<file path="config.mk">
export PLATFORM = asap7
export DESIGN_NAME = mem_arbiter
export DESIGN_NICKNAME = d
export VERILOG_FILES = /design/src/rtl/mem_arbiter.sv
export SDC_FILE = /design/constraint.sdc
export NUM_CORES = 1
export LEC_CHECK = 0
export ABC_AREA = 1
export BUFFER_PORTS_ARGS = -buffer_cell BUFx2_ASAP7_75t_R
export CAP_MARGIN = 15
export CORE_MARGIN = 1
export CORE_UTILIZATION = 46
export CORNER = BC
export CTS_CLUSTER_SIZE = 30
export DETAILED_ROUTE_END_ITERATION = 7
export PLACE_DENSITY = 0.9
export SYNTH_ARGS = -nofsm -noshare
export SYNTH_HDL_FRONTEND = slang
export SYNTH_SLANG_ARGS = --single-unit
export TNS_END_PERCENT = 10
</file>
<file path="constraint.sdc">
# times in ps, capacitances in fF
create_clock -name clock_i -period 210 [get_ports clock_i]
set_input_delay 63 -clock clock_i [delete_from_list [all_inputs] [get_ports clock_i]]
set_output_delay 63 -clock clock_i [all_outputs]
set_load 5 [all_outputs]
</file>
<file path="src/rtl/mem_arbiter.sv">
// rtl/mem_arbiter.sv - two-requester arbiter in front of a single-port synchronous RAM
//
// Shares one single-port RAM between an instruction-fetch port and a data
// (load/store) port. One command is issued per cycle at most; the matching
// ready pulse arrives on the following cycle together with the RAM read data.
// The requester being answered is masked from arbitration, so the other port
// can use the RAM in the same cycle.
//
// Build option: define MEM_ARB_STARVE_GUARD_EN to add a saturating starvation
// counter that lets fetch win after STARVE_MAX consecutive eligible losses.
// Without it, data always has priority over fetch.
//
// Ports:
//   clock_i, clear_i       clock, asynchronous active-low reset
//   if_req_i, if_addr_i    fetch request and word address (held until ready)
//   if_rdata_o, if_ready_o fetch data and one-cycle completion pulse
//   d_req_i .. d_func3_i   data request, write enable, address, write data, size
//   d_rdata_o, d_ready_o   load data and one-cycle completion pulse
//   mem_*_o                RAM command (enable, write, address, data, size)
//   mem_rdata_i            RAM read data, valid one cycle after a read command
//   stall_if_o/stall_mem_o pipeline stall requests
module mem_arbiter #(
   parameter int ADDR_W     = 8,
   parameter int DATA_W     = 32,
   parameter int STARVE_MAX = 4
) (
   input  logic              clock_i,
   input  logic              clear_i,
   input  logic              if_req_i,
   input  logic [ADDR_W-1:0] if_addr_i,
   output logic [DATA_W-1:0] if_rdata_o,
   output logic              if_ready_o,
   input  logic              d_req_i,
   input  logic              d_we_i,
   input  logic [ADDR_W-1:0] d_addr_i,
   input  logic [DATA_W-1:0] d_wdata_i,
   input  logic [2:0]        d_func3_i,
   output logic [DATA_W-1:0] d_rdata_o,
   output logic              d_ready_o,
   output logic              mem_en_o,
   output logic              mem_we_o,
   output logic [ADDR_W-1:0] mem_addr_o,
   output logic [DATA_W-1:0] mem_wdata_o,
   output logic [2:0]        mem_func3_o,
   input  logic [DATA_W-1:0] mem_rdata_i,
   output logic              stall_if_o,
   output logic              stall_mem_o
);

   typedef enum logic [1:0] {
      IDLE    = 2'd0,
      RESP_IF = 2'd1,
      RESP_D  = 2'd2
   } state_t;

   state_t            state_q, state_d;
   logic [DATA_W-1:0] if_rdata_q;
   logic [DATA_W-1:0] d_rdata_q;
   logic              if_elig;
   logic              d_elig;
   logic              fetch_first;
   logic              grant_if;
   logic              grant_d;

   if (STARVE_MAX < 1) begin : g_bad_starve_max
      $error("mem_arbiter: STARVE_MAX must be at least 1");
   end

`ifdef MEM_ARB_STARVE_GUARD_EN
   localparam int                CNT_W   = $clog2(STARVE_MAX + 1);
   localparam logic [CNT_W-1:0]  CNT_TOP = CNT_W'(STARVE_MAX);

   logic [CNT_W-1:0] starve_q, starve_d;

   always_comb begin
      starve_d = starve_q;
      if (grant_if) begin
         starve_d = '0;
      end else if (grant_d && if_elig && (starve_q != CNT_TOP)) begin
         starve_d = starve_q + CNT_W'(1);
      end
   end

   always_ff @(posedge clock_i or negedge clear_i) begin
      if (!clear_i) begin
         starve_q <= '0;
      end else begin
         starve_q <= starve_d;
      end
   end

   assign fetch_first = (starve_q == CNT_TOP);
`else
   assign fetch_first = 1'b0;
`endif

   // Arbitration. Gating with clear_i keeps the RAM idle while reset is held.
   always_comb begin
      if_elig  = clear_i & if_req_i & (state_q != RESP_IF);
      d_elig   = clear_i & d_req_i & (state_q != RESP_D);
      grant_if = if_elig & (~d_elig | fetch_first);
      grant_d  = d_elig & ~grant_if;

      if (grant_if) begin
         state_d = RESP_IF;
      end else if (grant_d) begin
         state_d = RESP_D;
      end else begin
         state_d = IDLE;
      end
   end

   // RAM command mux; fetches are always word reads.
   always_comb begin
      mem_en_o    = grant_if | grant_d;
      mem_we_o    = 1'b0;
      mem_addr_o  = '0;
      mem_wdata_o = '0;
      mem_func3_o = 3'b000;
      if (grant_d) begin
         mem_we_o    = d_we_i;
         mem_addr_o  = d_addr_i;
         mem_wdata_o = d_wdata_i;
         mem_func3_o = d_func3_i;
      end else if (grant_if) begin
         mem_addr_o  = if_addr_i;
         mem_func3_o = 3'b010;
      end
   end

   // The rdata registers capture the RAM word during the response cycle so
   // the outputs keep showing it afterwards.
   always_ff @(posedge clock_i or negedge clear_i) begin
      if (!clear_i) begin
         state_q    <= IDLE;
         if_rdata_q <= '0;
         d_rdata_q  <= '0;
      end else begin
         state_q <= state_d;
         if (state_q == RESP_IF) begin
            if_rdata_q <= mem_rdata_i;
         end
         if (state_q == RESP_D) begin
            d_rdata_q <= mem_rdata_i;
         end
      end
   end

   assign if_ready_o  = (state_q == RESP_IF);
   assign d_ready_o   = (state_q == RESP_D);
   assign if_rdata_o  = if_ready_o ? mem_rdata_i : if_rdata_q;
   assign d_rdata_o   = d_ready_o ? mem_rdata_i : d_rdata_q;
   assign stall_if_o  = if_req_i & ~if_ready_o;
   assign stall_mem_o = d_req_i & ~d_ready_o;

endmodule

</file>
==> flow_summary.rst, run 1 <==
.. list-table::
   :header-rows: 1

   * - Metric
     - Value
   * - Synth Cell Area
     - 46.0 um^2
   * - CTS tree
     - done
   * - Latest clock arrival within the worst-skew pair
     - 45 ps
   * - Fraction of final layout cells with drive strength greater than 1
     - 0.473
   * - CP Capture Type
     - output pin
   * - PnR worst setup slack
     - -59.7 ps
   * - Std-Cell Core Area
     - 96.6 um^2
   * - Flip-flop and latch count after synthesis
     - 66
   * - Wire length on M3
     - 620 um
   * - RR Endpoint
     - d_rdata_q[1]
   * - Global-route usage over all layers
     - 0.109
   * - CTS Buf Count
     - 9
   * - Initial standard-cell utilization of the core
     - 0.476
   * - Skew final
     - 4.21 ps
   * - Post-route total power
     - 1590 uW
   * - Sum of M4 wire segment lengths after detailed routing
     - 236 um
   * - Cell at the root of the clock tree
     - BUFx2_ASAP7_75t_R
   * - Category of the worst setup path launch point
     - flip-flop
   * - Horiz. Die Dim
     - 12.0 um
   * - Total number of nets in the final design
     - about 700
   * - Largest area contributor in the synthesized netlist
     - DFFASRHQNx1_ASAP7_75t_R
   * - Pin count of the biggest net entering global routing
     - 59
   * - Detailed-route wire length
     - about 1.3 mm
   * - Number of failing setup endpoints in the final timing report
     - 112
   * - Worst r2r src
     - state_q[0]
   * - Via count of the first global-routing pass
     - 4,016
   * - Port buffer count
     - 200
   * - Clock Tree Buf Depth
     - 2
   * - Routed Antenna Nets
     - 0
   * - Floorplan die height
     - 12.0 um
   * - Worst slew slack as a fraction of its limit
     - 0.554
   * - Result of the run
     - finished with violations
   * - Transition at the pin with the smallest max-transition slack
     - 143 ps
   * - Required time at the worst-slack endpoint
     - between 100 and 150 ps
   * - DRT Pass-1 Iters
     - 4
   * - Area added between synthesis and finish
     - 58.7%
   * - Die outline area
     - 144 um^2
   * - Post-route DRC
     - 0
   * - Hold_buf cts
     - 0
   * - Standard cell area after detailed placement
     - 67.3 um^2
   * - Grt total ovfl
     - 0
   * - Worst VDD drop
     - 7360 uV
   * - Register-to-Register Path Depth
     - 8
   * - Final critical-path share of the clock period
     - 1.28
   * - Clock-pin slew on the worst setup and hold paths
     - 24 ps
   * - CP max stage cell
     - DFFASRHQNx1_ASAP7_75t_R
   * - Number of distinct library cell variants in the gate-level netlist after synthesis
     - 18
   * - Routed vias
     - 4,126
   * - RSZ-0062 raised after global routing
     - true
   * - Largest driver fanout on the critical path
     - 25
   * - FILL cells
     - 439
   * - Row count
     - 36
   * - Max incr delay on CP
     - 47 ps
   * - FMAX
     - between 3000 and 4000 MHz
   * - HPWL after detailed placement
     - roughly 1000 um
   * - Pre-CTS setup slack
     - -24.9 ps
   * - Yosys top cell area share
     - 0.544
   * - Final-report hold violation count
     - 0
   * - Drt via density
     - about 6
   * - Pwr Density
     - 21,700 nW/um^2
   * - Series of cell instances along the critical path
     - BUFx3 -> NAND2x2 -> BUFx5 -> AND3x1 -> BUFx2
   * - Start-to-end type of the worst setup path
     - flip-flop to output pin
   * - List of most frequent post-synthesis cells
     - DFFASRHQNx1_ASAP7_75t_R, NOR2x1_ASAP7_75t_R, AO21x1_ASAP7_75t_R
   * - Wire length per cell
     - 1.95 um
   * - Final-layout worst hold slack
     - 28.7 ps
   * - First-pass GRT wire length
     - 2.04 mm
   * - Detailed-routing wirelength on M2
     - between 400 and 500 um
   * - Asr flop ratio synth
     - 1.00
   * - Sequential-to-total area share from yosys stat
     - 0.544
   * - Ranking of synthesized cells by area
     - DFFASRHQNx1_ASAP7_75t_R, NOR2x1_ASAP7_75t_R, AO21x1_ASAP7_75t_R, AND3x1_ASAP7_75t_R, NAND3x1_ASAP7_75t_R
   * - CP arrival
     - around 210 ps
   * - First DRT Iteration DRCs
     - about 100
   * - Maximum Capacitance Violations
     - 0
   * - Hold crit path type
     - input pin to asynchronous set/reset pin
   * - Final design area excluding fillers
     - 73.0 um^2
   * - Number of inserted diodes
     - 0
   * - Gate Count Post-Synth
     - 294
   * - Clock period minus worst slack
     - 270 ps
   * - Mean post-synth cell area
     - approximately 0.16 um^2
   * - Most used flip-flop cell after synthesis
     - DFFASRHQNx1_ASAP7_75t_R
   * - Leakage power of the design
     - 0.0386 uW
   * - Number of synthesis warnings
     - 1
   * - Setup_tns
     - -6218 ps
   * - Final slew viol count
     - 0
   * - H-tree levels
     - 3
   * - Worst reg2reg setup slack
     - between 30 and 40 ps
   * - Routability congestion estimate
     - 0.659
   * - Violations in the final reports
     - negative setup slack
   * - Clock Sinks
     - 66
   * - I/O pin count
     - around 200
==> layer usage <==
layer	up-vias	GRT usage	share of wire
M4	83	0.0866	0.18
M5	0	0.0373	0.045
M2	2145	0.208	0.31
M6	0	0	0
M7	-	0	0
M1	1526	-	-
M3	372	0.208	0.47
==> repair_timing <==
item                                    CTS  global route
endpoints found under the setup margin  113           113
gates cloned                              4             3
gates resized for setup                  85            49
pin swaps                                 4             1
setup buffers                             5             4
==> layout make-up <==
cell class / count / area (um^2) / share of cell area
clock buffers: 12 / 1.04 / 0.0142
clock inverters: 2 / 0.160 / 0.00220
flip-flops and latches: 66 / 25.0 / 0.343
multi-input cells: 191 / 18.1 / 0.248
inverters: 13 / 0.656 / 0.00899
repair buffers: 261 / 23.1 / 0.316
well taps: 72 / 2.10 / 0.0288
tie cells: 66 / 2.89 / 0.0395
==> sequential cells by signal, summed over array words and instances (netlist names) <==
register and flops:
d_rdata_q 32, if_rdata_q 32, state_q 2
==> kinds of logic (layout without fill, tap and decap cells) <==
family,after synthesis,after routing,share of synthesized area
and+or+nand+nor,115,116,0.235
AOI/OAI and AO/OA,75,75,0.149
DFF,66,66,0.544
buffers and inverters,37,288,0.0713
other,1,66,0.000951
==> power by group <==
part	total (uW)	internal, uW	switching, uW
sequential	551	508	43.9
clock	266	106	160
combinational	769	361	408
==> stage by stage <==
step,utilization,cells
3_5_place_dp,0.697,653
3_3_place_gp,0.697,653
4_1_cts,0.737,676
5_1_grt,0.756,683
2_1_floorplan,-,359
6_report,0.756,683
==> cell usage in the layout, fill, tap and decap left out <==
| master | instances |
|---|---|
| NOR2x1_ASAP7_75t_R | 62 |
| BUFx2_ASAP7_75t_R | 119 |
| INVx2_ASAP7_75t_R | 2 |
| BUFx4f_ASAP7_75t_R | 3 |
| INVx4_ASAP7_75t_R | 1 |
| NAND2x2_ASAP7_75t_R | 4 |
| DFFASRHQNx1_ASAP7_75t_R | 66 |
| OA21x2_ASAP7_75t_R | 1 |
| AO21x1_ASAP7_75t_R | 65 |
| BUFx3_ASAP7_75t_R | 132 |
| AND2x2_ASAP7_75t_R | 1 |
| NAND2x1_ASAP7_75t_R | 1 |
| BUFx6f_ASAP7_75t_R | 11 |
| INVx1_ASAP7_75t_R | 10 |
| BUFx5_ASAP7_75t_R | 1 |
| BUFx12f_ASAP7_75t_R | 6 |
| NOR2x2_ASAP7_75t_R | 4 |
| AND3x1_ASAP7_75t_R | 35 |
| AND2x4_ASAP7_75t_R | 1 |
| NAND3x1_ASAP7_75t_R | 8 |
| TIEHIx1_ASAP7_75t_R | 66 |
| INVx3_ASAP7_75t_R | 1 |
| INVx5_ASAP7_75t_R | 1 |
| OAI21x1_ASAP7_75t_R | 9 |
| BUFx12_ASAP7_75t_R | 1 |
==> worst max-delay path, delay by kind of cell, from the launching register on <==
kind,cells,cell delay [ps]
DFF,1,47
buffers and inverters,3,70
and+or+nand+nor,2,37
==> how the worst max path moves through the flow <==
stage / from / endpoint / slack, ps / cells after the start
4_1_cts: state_q[0] / d_rdata_o[19] / -62 / 6
5_1_grt: state_q[0] / if_rdata_o[4] / -67 / 7
2_1_floorplan: clear_i / mem_func3_o[1] / -2 / 5
3_3_place_gp: clear_i / mem_addr_o[4] / -24 / 6
6_report: state_q[0] / mem_wdata_o[11] / -60 / 5
3_5_place_dp: clear_i / mem_addr_o[4] / -25 / 6
(Power assumes the default switching activity.)
==> run 2: changes to the inputs <==
--- a/config.mk
+++ b/config.mk
@@ -13,2 +13,3 @@
 export CORNER = BC
+export CTS_CLUSTER_DIAMETER = 25
 export CTS_CLUSTER_SIZE = 30
==> constraint.sdc (replaced) <==
# times in ps, capacitances in fF
create_clock -name clock_i -period 210 [get_ports clock_i]
set_input_delay 21 -clock clock_i [delete_from_list [all_inputs] [get_ports clock_i]]
set_output_delay 21 -clock clock_i [all_outputs]
set_load 5 [all_outputs]
==> flow_summary.rst, run 2 (synthesis results as in run 1) <==
.. list-table::
   :header-rows: 1

   * - Metric
     - Value
   * - Result of the run
     - finished with violations
   * - Violations in the final reports
     - negative setup slack
   * - Most common cell after layout, fill and taps aside
     - BUFx2_ASAP7_75t_R
   * - Placed cell count
     - 619
   * - Post-route DRC
     - 0
   * - I/O pin count
     - 201
   * - Number of failing setup endpoints in the final timing report
     - 110
   * - Leakage power of the design
     - 0.0397 uW
   * - H-tree levels
     - 3
   * - PnR worst setup slack
     - -18.5 ps
   * - Final-layout worst hold slack
     - 9.18 ps
   * - Final cell count without fillers
     - 724
   * - Skew final
     - 3.30 ps
   * - Drt via density
     - ~6.1
   * - Clock Tree Buf Depth
     - 2
   * - Final slew viol count
     - 0
   * - Wire length per cell
     - 2.00 um
   * - Maximum Capacitance Violations
     - 0
   * - Transition at the pin with the smallest max-transition slack
     - 82.3 ps
   * - Final-report hold violation count
     - 0
   * - Total number of nets in the final design
     - between 700 and 800
   * - Horiz. Die Dim
     - 12.0 um
   * - Commonest cells after routing, fill and taps aside
     - BUFx2_ASAP7_75t_R, BUFx3_ASAP7_75t_R, DFFASRHQNx1_ASAP7_75t_R, TIEHIx1_ASAP7_75t_R, AO21x1_ASAP7_75t_R
   * - CP arrival
     - just over 200 ps
   * - Pre-CTS setup slack
     - approximately 15 ps
   * - Area added between synthesis and finish
     - 64.4%
   * - Grt total ovfl
     - 0
   * - CTS tree
     - done
   * - Floorplan die height
     - 12.0 um
   * - Pin count of the biggest net entering global routing
     - 35
   * - Final design area excluding fillers
     - 75.6 um^2
   * - Final critical-path share of the clock period
     - 1.09
   * - Util after Layout
     - 0.783
   * - Largest registers in the final layout
     - d_rdata_q x32, if_rdata_q x32, state_q x2
   * - Initial standard-cell utilization of the core
     - 0.476
   * - Via count of the first global-routing pass
     - 4,236
   * - First DRT Iteration DRCs
     - approximately 140
   * - Row count
     - 36
   * - Routability congestion estimate
     - 0.597
   * - First-pass GRT wire length
     - 2.15 mm
   * - FMAX
     - about 4400 MHz
   * - Cell at the root of the clock tree
     - BUFx2_ASAP7_75t_R
   * - Wire length on M3
     - 717 um
   * - Category of the worst setup path launch point
     - flip-flop
   * - HPWL after detailed placement
     - approximately 940 um
   * - Fraction of final layout cells with drive strength greater than 1
     - 0.506
   * - Worst VDD drop
     - between 7000 and 8000 uV
   * - Sum of M4 wire segment lengths after detailed routing
     - 227 um
   * - Standard cell area after detailed placement
     - 64.3 um^2
   * - Clock-pin slew on the worst setup and hold paths
     - 25 ps
   * - Detailed-route wire length
     - about 1.4 mm
   * - Clock period minus worst slack
     - 229 ps
   * - Port buffer count
     - 200
   * - Pwr Density
     - 20,800 nW/um^2
   * - Routed Antenna Nets
     - 0
   * - Worst slew slack as a fraction of its limit
     - 0.743
   * - Die outline area
     - 144 um^2
   * - CTS Buf Count
     - 9
   * - DRT Pass-1 Iters
     - 4
   * - RSZ-0062 raised after global routing
     - true
   * - Latest clock arrival within the worst-skew pair
     - 45 ps
   * - Start-to-end type of the worst setup path
     - flip-flop to output pin
   * - Required time at the worst-slack endpoint
     - 189 ps
   * - Routed vias
     - between 4,000 and 5,000
   * - Number of inserted diodes
     - 0
   * - Clock Sinks
     - 66
   * - Hold crit path type
     - input pin to flip-flop
   * - Global-route usage over all layers
     - 0.116
   * - CP Capture Type
     - output pin
   * - Largest driver fanout on the critical path
     - 16
   * - Detailed-routing wirelength on M2
     - 417 um
   * - Std-Cell Core Area
     - 96.6 um^2
==> run 2: changes by cell type in the layout (fill, tap and decap cells not counted), sizes merged <==
cell and change:
BUF +38, INV +2, CKINVDC +1
==> run 2: power breakdown <==
group	internal [uW]	switching, uW	leakage [uW]
combinational	323	405	0.0312
clock	111	182	0.000985
sequential	507	44.3	0.00750
==> run 2: repair_timing <==
item / CTS / global route
resized for setup: 101 / 8
endpoints found under the hold margin: 100 / 23
setup endpoints to repair: 110 / 112
cloned: 8 / 1
pin swaps: 11 / 14
setup buffers: 8 / 0
hold buffers: 56 / 16
==> run 2: cell type report <==
class | count | area (um^2)
tie cells | 66 | 2.89
clock inverters | 5 | 0.642
clock buffers | 11 | 0.962
repair buffers | 300 | 25.3
fillers | 370 | 20.9
inverters | 13 | 0.656
multi-input cells | 191 | 18.0
well taps | 72 | 2.10
flip-flops and latches | 66 | 25.0
==> run 2: worst max-delay path: stages (launching register included) <==
cell and delay, ps:
DFFASRHQNx1_ASAP7_75t_R 46, BUFx3_ASAP7_75t_R 18, NAND2x2_ASAP7_75t_R 18, INVx5_ASAP7_75t_R 14, BUFx12f_ASAP7_75t_R 20, NOR2x1_ASAP7_75t_R 8, AO21x1_ASAP7_75t_R 15, BUFx3_ASAP7_75t_R 18
==> run 2: worst paths after layout <==
| kind | startpoint | to | slack, ps | cells past startpoint |
|---|---|---|---|---|
| setup / recovery | state_q[0] | d_rdata_o[7] | -19 | 7 |
| hold / removal | d_req_i | state_q[1] | 9 | 4 |
| setup reg to reg | state_q[0] | d_rdata_q[7] | 53 | 6 |
| hold reg to reg | d_rdata_q[24] | d_rdata_q[24] | 50 | 2 |
| max in group asynchronous | clear_i | d_rdata_q[4] | 176 | 3 |
| min in group asynchronous | clear_i | state_q[1] | 11 | 3 |
==> run 2: metrics by stage <==
stage	total power (uW)	TNS [ps]
CTS	1560	-1266
detailed placement	1180	0
global placement	1180	0
floorplan	989	0
global route	1620	-2401
finish	1570	-1438
==> run 2: per-layer routing <==
metal  part of all wire  GRT usage
M2                 0.29      0.221
M3                 0.50      0.234
M4                 0.16     0.0720
M5                0.058     0.0438
M6                    0          0
M7                    0          0
==> run 3: changes to the inputs <==
CELL_PAD_IN_SITES_DETAIL_PLACEMENT = 0   (was default)
CELL_PAD_IN_SITES_GLOBAL_PLACEMENT = 1   (was default)
CORE_UTILIZATION = 35   (was 46)
==> flow_summary.rst, run 3 (synthesis results as in run 1) <==
.. list-table::
   :header-rows: 1

   * - Metric
     - Value
   * - Worst VDD drop
     - ~6500 uV
   * - Combinational cell fraction of total power
     - 0.445
   * - PnR worst setup slack
     - -21.7 ps
   * - Start-to-end type of the worst setup path
     - flip-flop to output pin
   * - Clock Tree Buf Depth
     - 2
   * - Clock power share
     - 0.218
   * - Worst slew slack as a fraction of its limit
     - 0.538
   * - Final design area excluding fillers
     - 75.9 um^2
   * - Largest driver fanout on the critical path
     - 6
   * - CP startpoint
     - state_q[1]
   * - Register-to-Register Path Depth
     - 8
   * - RSZ-0062 raised after global routing
     - true
   * - Number of failing setup endpoints in the final timing report
     - 110
   * - Total number of nets in the final design
     - 720
   * - FILL cells
     - 619
   * - Result of the run
     - finished with violations
   * - Util after Layout
     - 0.587
   * - Commonest cells after routing, fill and taps aside
     - BUFx2_ASAP7_75t_R, BUFx3_ASAP7_75t_R, DFFASRHQNx1_ASAP7_75t_R, TIEHIx1_ASAP7_75t_R, AO21x1_ASAP7_75t_R
   * - Most common cell on crit path
     - BUFx6f_ASAP7_75t_R
   * - Area added between synthesis and finish
     - 64.9%
   * - Port buffer count
     - 200
   * - CTS tree
     - done
   * - Worst r2r src
     - state_q[0]
   * - Via count of the first global-routing pass
     - a little under 4,000
   * - Fraction of final layout cells with drive strength greater than 1
     - 0.499
   * - Category of the worst setup path launch point
     - flip-flop
   * - Sw Ratio
     - 0.370
   * - Power dissipated by switching net loads
     - 609 uW
   * - Floorplan die height
     - 13.5 um
   * - Clock-pin slew on the worst setup and hold paths
     - approximately 16 ps
   * - Violations in the final reports
     - negative setup slack
   * - Clock period minus worst slack
     - 232 ps
   * - Pwr Density
     - 21,700 nW/um^2
   * - Required time at the worst-slack endpoint
     - 189 ps
   * - Row count
     - 42
   * - Register cell area after layout
     - 25.0 um^2
   * - Sequential power share
     - 0.337
   * - Grt total ovfl
     - 0
   * - FMAX
     - 4320 MHz
   * - Area of the multi-input gates
     - 18.4 um^2
   * - Number of inserted diodes
     - 0
   * - HPWL after detailed placement
     - 950 um
   * - CP Capture Type
     - output pin
   * - RR Endpoint
     - d_rdata_q[26]
   * - Worst reg2reg setup slack
     - 38 ps
   * - Destination of the worst hold path
     - d_rdata_q[13]
   * - Largest registers in the final layout
     - d_rdata_q x32, if_rdata_q x32, state_q x2
   * - Drt via density
     - 5.92
   * - Global-route usage over all layers
     - 0.0848
   * - First-pass GRT wire length
     - 1.95 mm
   * - H-tree levels
     - 3
   * - Standard cell area after detailed placement
     - 64.4 um^2
   * - Series of cell instances along the critical path
     - INVx2 -> NAND2x2 -> BUFx6f -> INVx5 -> BUFx6f -> NOR2x1 -> AO21x1 -> BUFx3
   * - Maximum Capacitance Violations
     - 0
   * - CP max stage cell
     - DFFASRHQNx1_ASAP7_75t_R
   * - Detailed-route wire length
     - 1.39 mm
   * - Clock Sinks
     - 66
   * - Horiz. Die Dim
     - between 10 and 15 um
   * - Pin count of the biggest net entering global routing
     - 66
   * - Latest clock arrival within the worst-skew pair
     - 46 ps
   * - Wire length per cell
     - between 1.5 and 2 um
   * - I/O pin count
     - 201
   * - Pre-CTS setup slack
     - roughly 12 ps
   * - Hold crit path type
     - input pin to flip-flop
   * - Start point of the worst min-delay path
     - mem_rdata_i[13]
   * - First DRT Iteration DRCs
     - 83
   * - Post-route DRC
     - 0
   * - Routability congestion estimate
     - just over 0.6
   * - Initial standard-cell utilization of the core
     - 0.356
   * - Leakage power of the design
     - ~0.041 uW
   * - Final-report hold violation count
     - 0
   * - Routed vias
     - 4,270
   * - Setup_tns
     - -1760 ps
   * - Die outline area
     - 181 um^2
   * - Max incr delay on CP
     - 43 ps
   * - Worst hold path stage count
     - 3
   * - Routed Antenna Nets
     - 0
   * - Final critical-path share of the clock period
     - 1.10
   * - Internal power
     - 1040 uW
   * - DRT Pass-1 Iters
     - 4
   * - Skew final
     - just under 3 ps
   * - CTS Buf Count
     - 9
   * - CP arrival
     - 211 ps
   * - Transition at the pin with the smallest max-transition slack
     - 148 ps
   * - Most common cell after layout, fill and taps aside
     - BUFx2_ASAP7_75t_R
   * - Std-Cell Core Area
     - 129 um^2
   * - Final slew viol count
     - 0
   * - Cell at the root of the clock tree
     - BUFx4_ASAP7_75t_R
-- run 3: changes by cell type in the layout (fill, tap and decap cells not counted), sizes merged --
| cell | change |
|---|---|
| BUF | -11 |
| CKINVDC | -1 |
| NAND2 | -1 |
| INV | -2 |
-- run 3: routing by layer --
| metal | track usage | up-vias | routed length [um] |
|---|---|---|---|
| M3 | 0.151 | 386 | 616 |
| M7 | 0 | - | 0 |
| M4 | 0.0691 | 71 | 238 |
| M2 | 0.172 | 2241 | 483 |
| M6 | 0 | 0 | 0 |
| M1 | - | 1572 | - |
| M5 | 0.0295 | 0 | 51 |
-- run 3: critical path, delay by kind of cell (launching register included) --
kind / cells / cell delay, ps
buf+inv: 5 / 73
simple gates: 2 / 25
compound gates: 1 / 19
flops: 1 / 43
-- run 3: worst max path at each step --
stage                           endpoint  slack (ps)  depth (start not counted)
after floorplan           mem_func3_o[1]          46                          5
final                      d_rdata_o[22]         -22                          8
after CTS                  d_rdata_o[17]         -17                          7
after detailed placement   mem_addr_o[4]          12                          6
after global placement     mem_addr_o[4]          16                          6
after global routing       d_rdata_o[22]         -31                          8
-- run 3: area by class of cell --
class | instances | area share
repair inverters | 1 | 0.00135
well taps | 84 | 0.0323
clock buffers | 15 | 0.0227
multi-input cells | 190 | 0.242
flip-flops and latches | 66 | 0.330
clock inverters | 1 | 0.000961
tie cells | 66 | 0.0380
inverters | 13 | 0.00865
repair buffers | 285 | 0.324
-- run 3: what timing repair did --
action,4_1_cts,5_1_grt
pin swaps,2,10
hold buffers,35,15
gates cloned,1,9
hold endpoints to repair,65,20
gates resized for setup,78,56
setup endpoints to repair,111,112
setup buffers,6,10
-- run 3: power by group through the flow --
| stage | Sequential, uW | Combinational, uW | Clock [uW] |
|---|---|---|---|
| after detailed placement | 563 | 621 | 0 |
| after CTS | 553 | 689 | 364 |
| after global routing | 557 | 757 | 379 |
| after global placement | 562 | 617 | 0 |
| final | 553 | 732 | 359 |
| after floorplan | 558 | 431 | 0 |
-- run 3: per-stage QoR --
step	hold slack, ps	std cells	total power, uW
2_1_floorplan	4.10	359	989
3_3_place_gp	19.0	629	1180
3_5_place_dp	19.2	629	1180
4_1_cts	0.433	687	1610
5_1_grt	-0.119	721	1690
6_report	2.30	721	1640
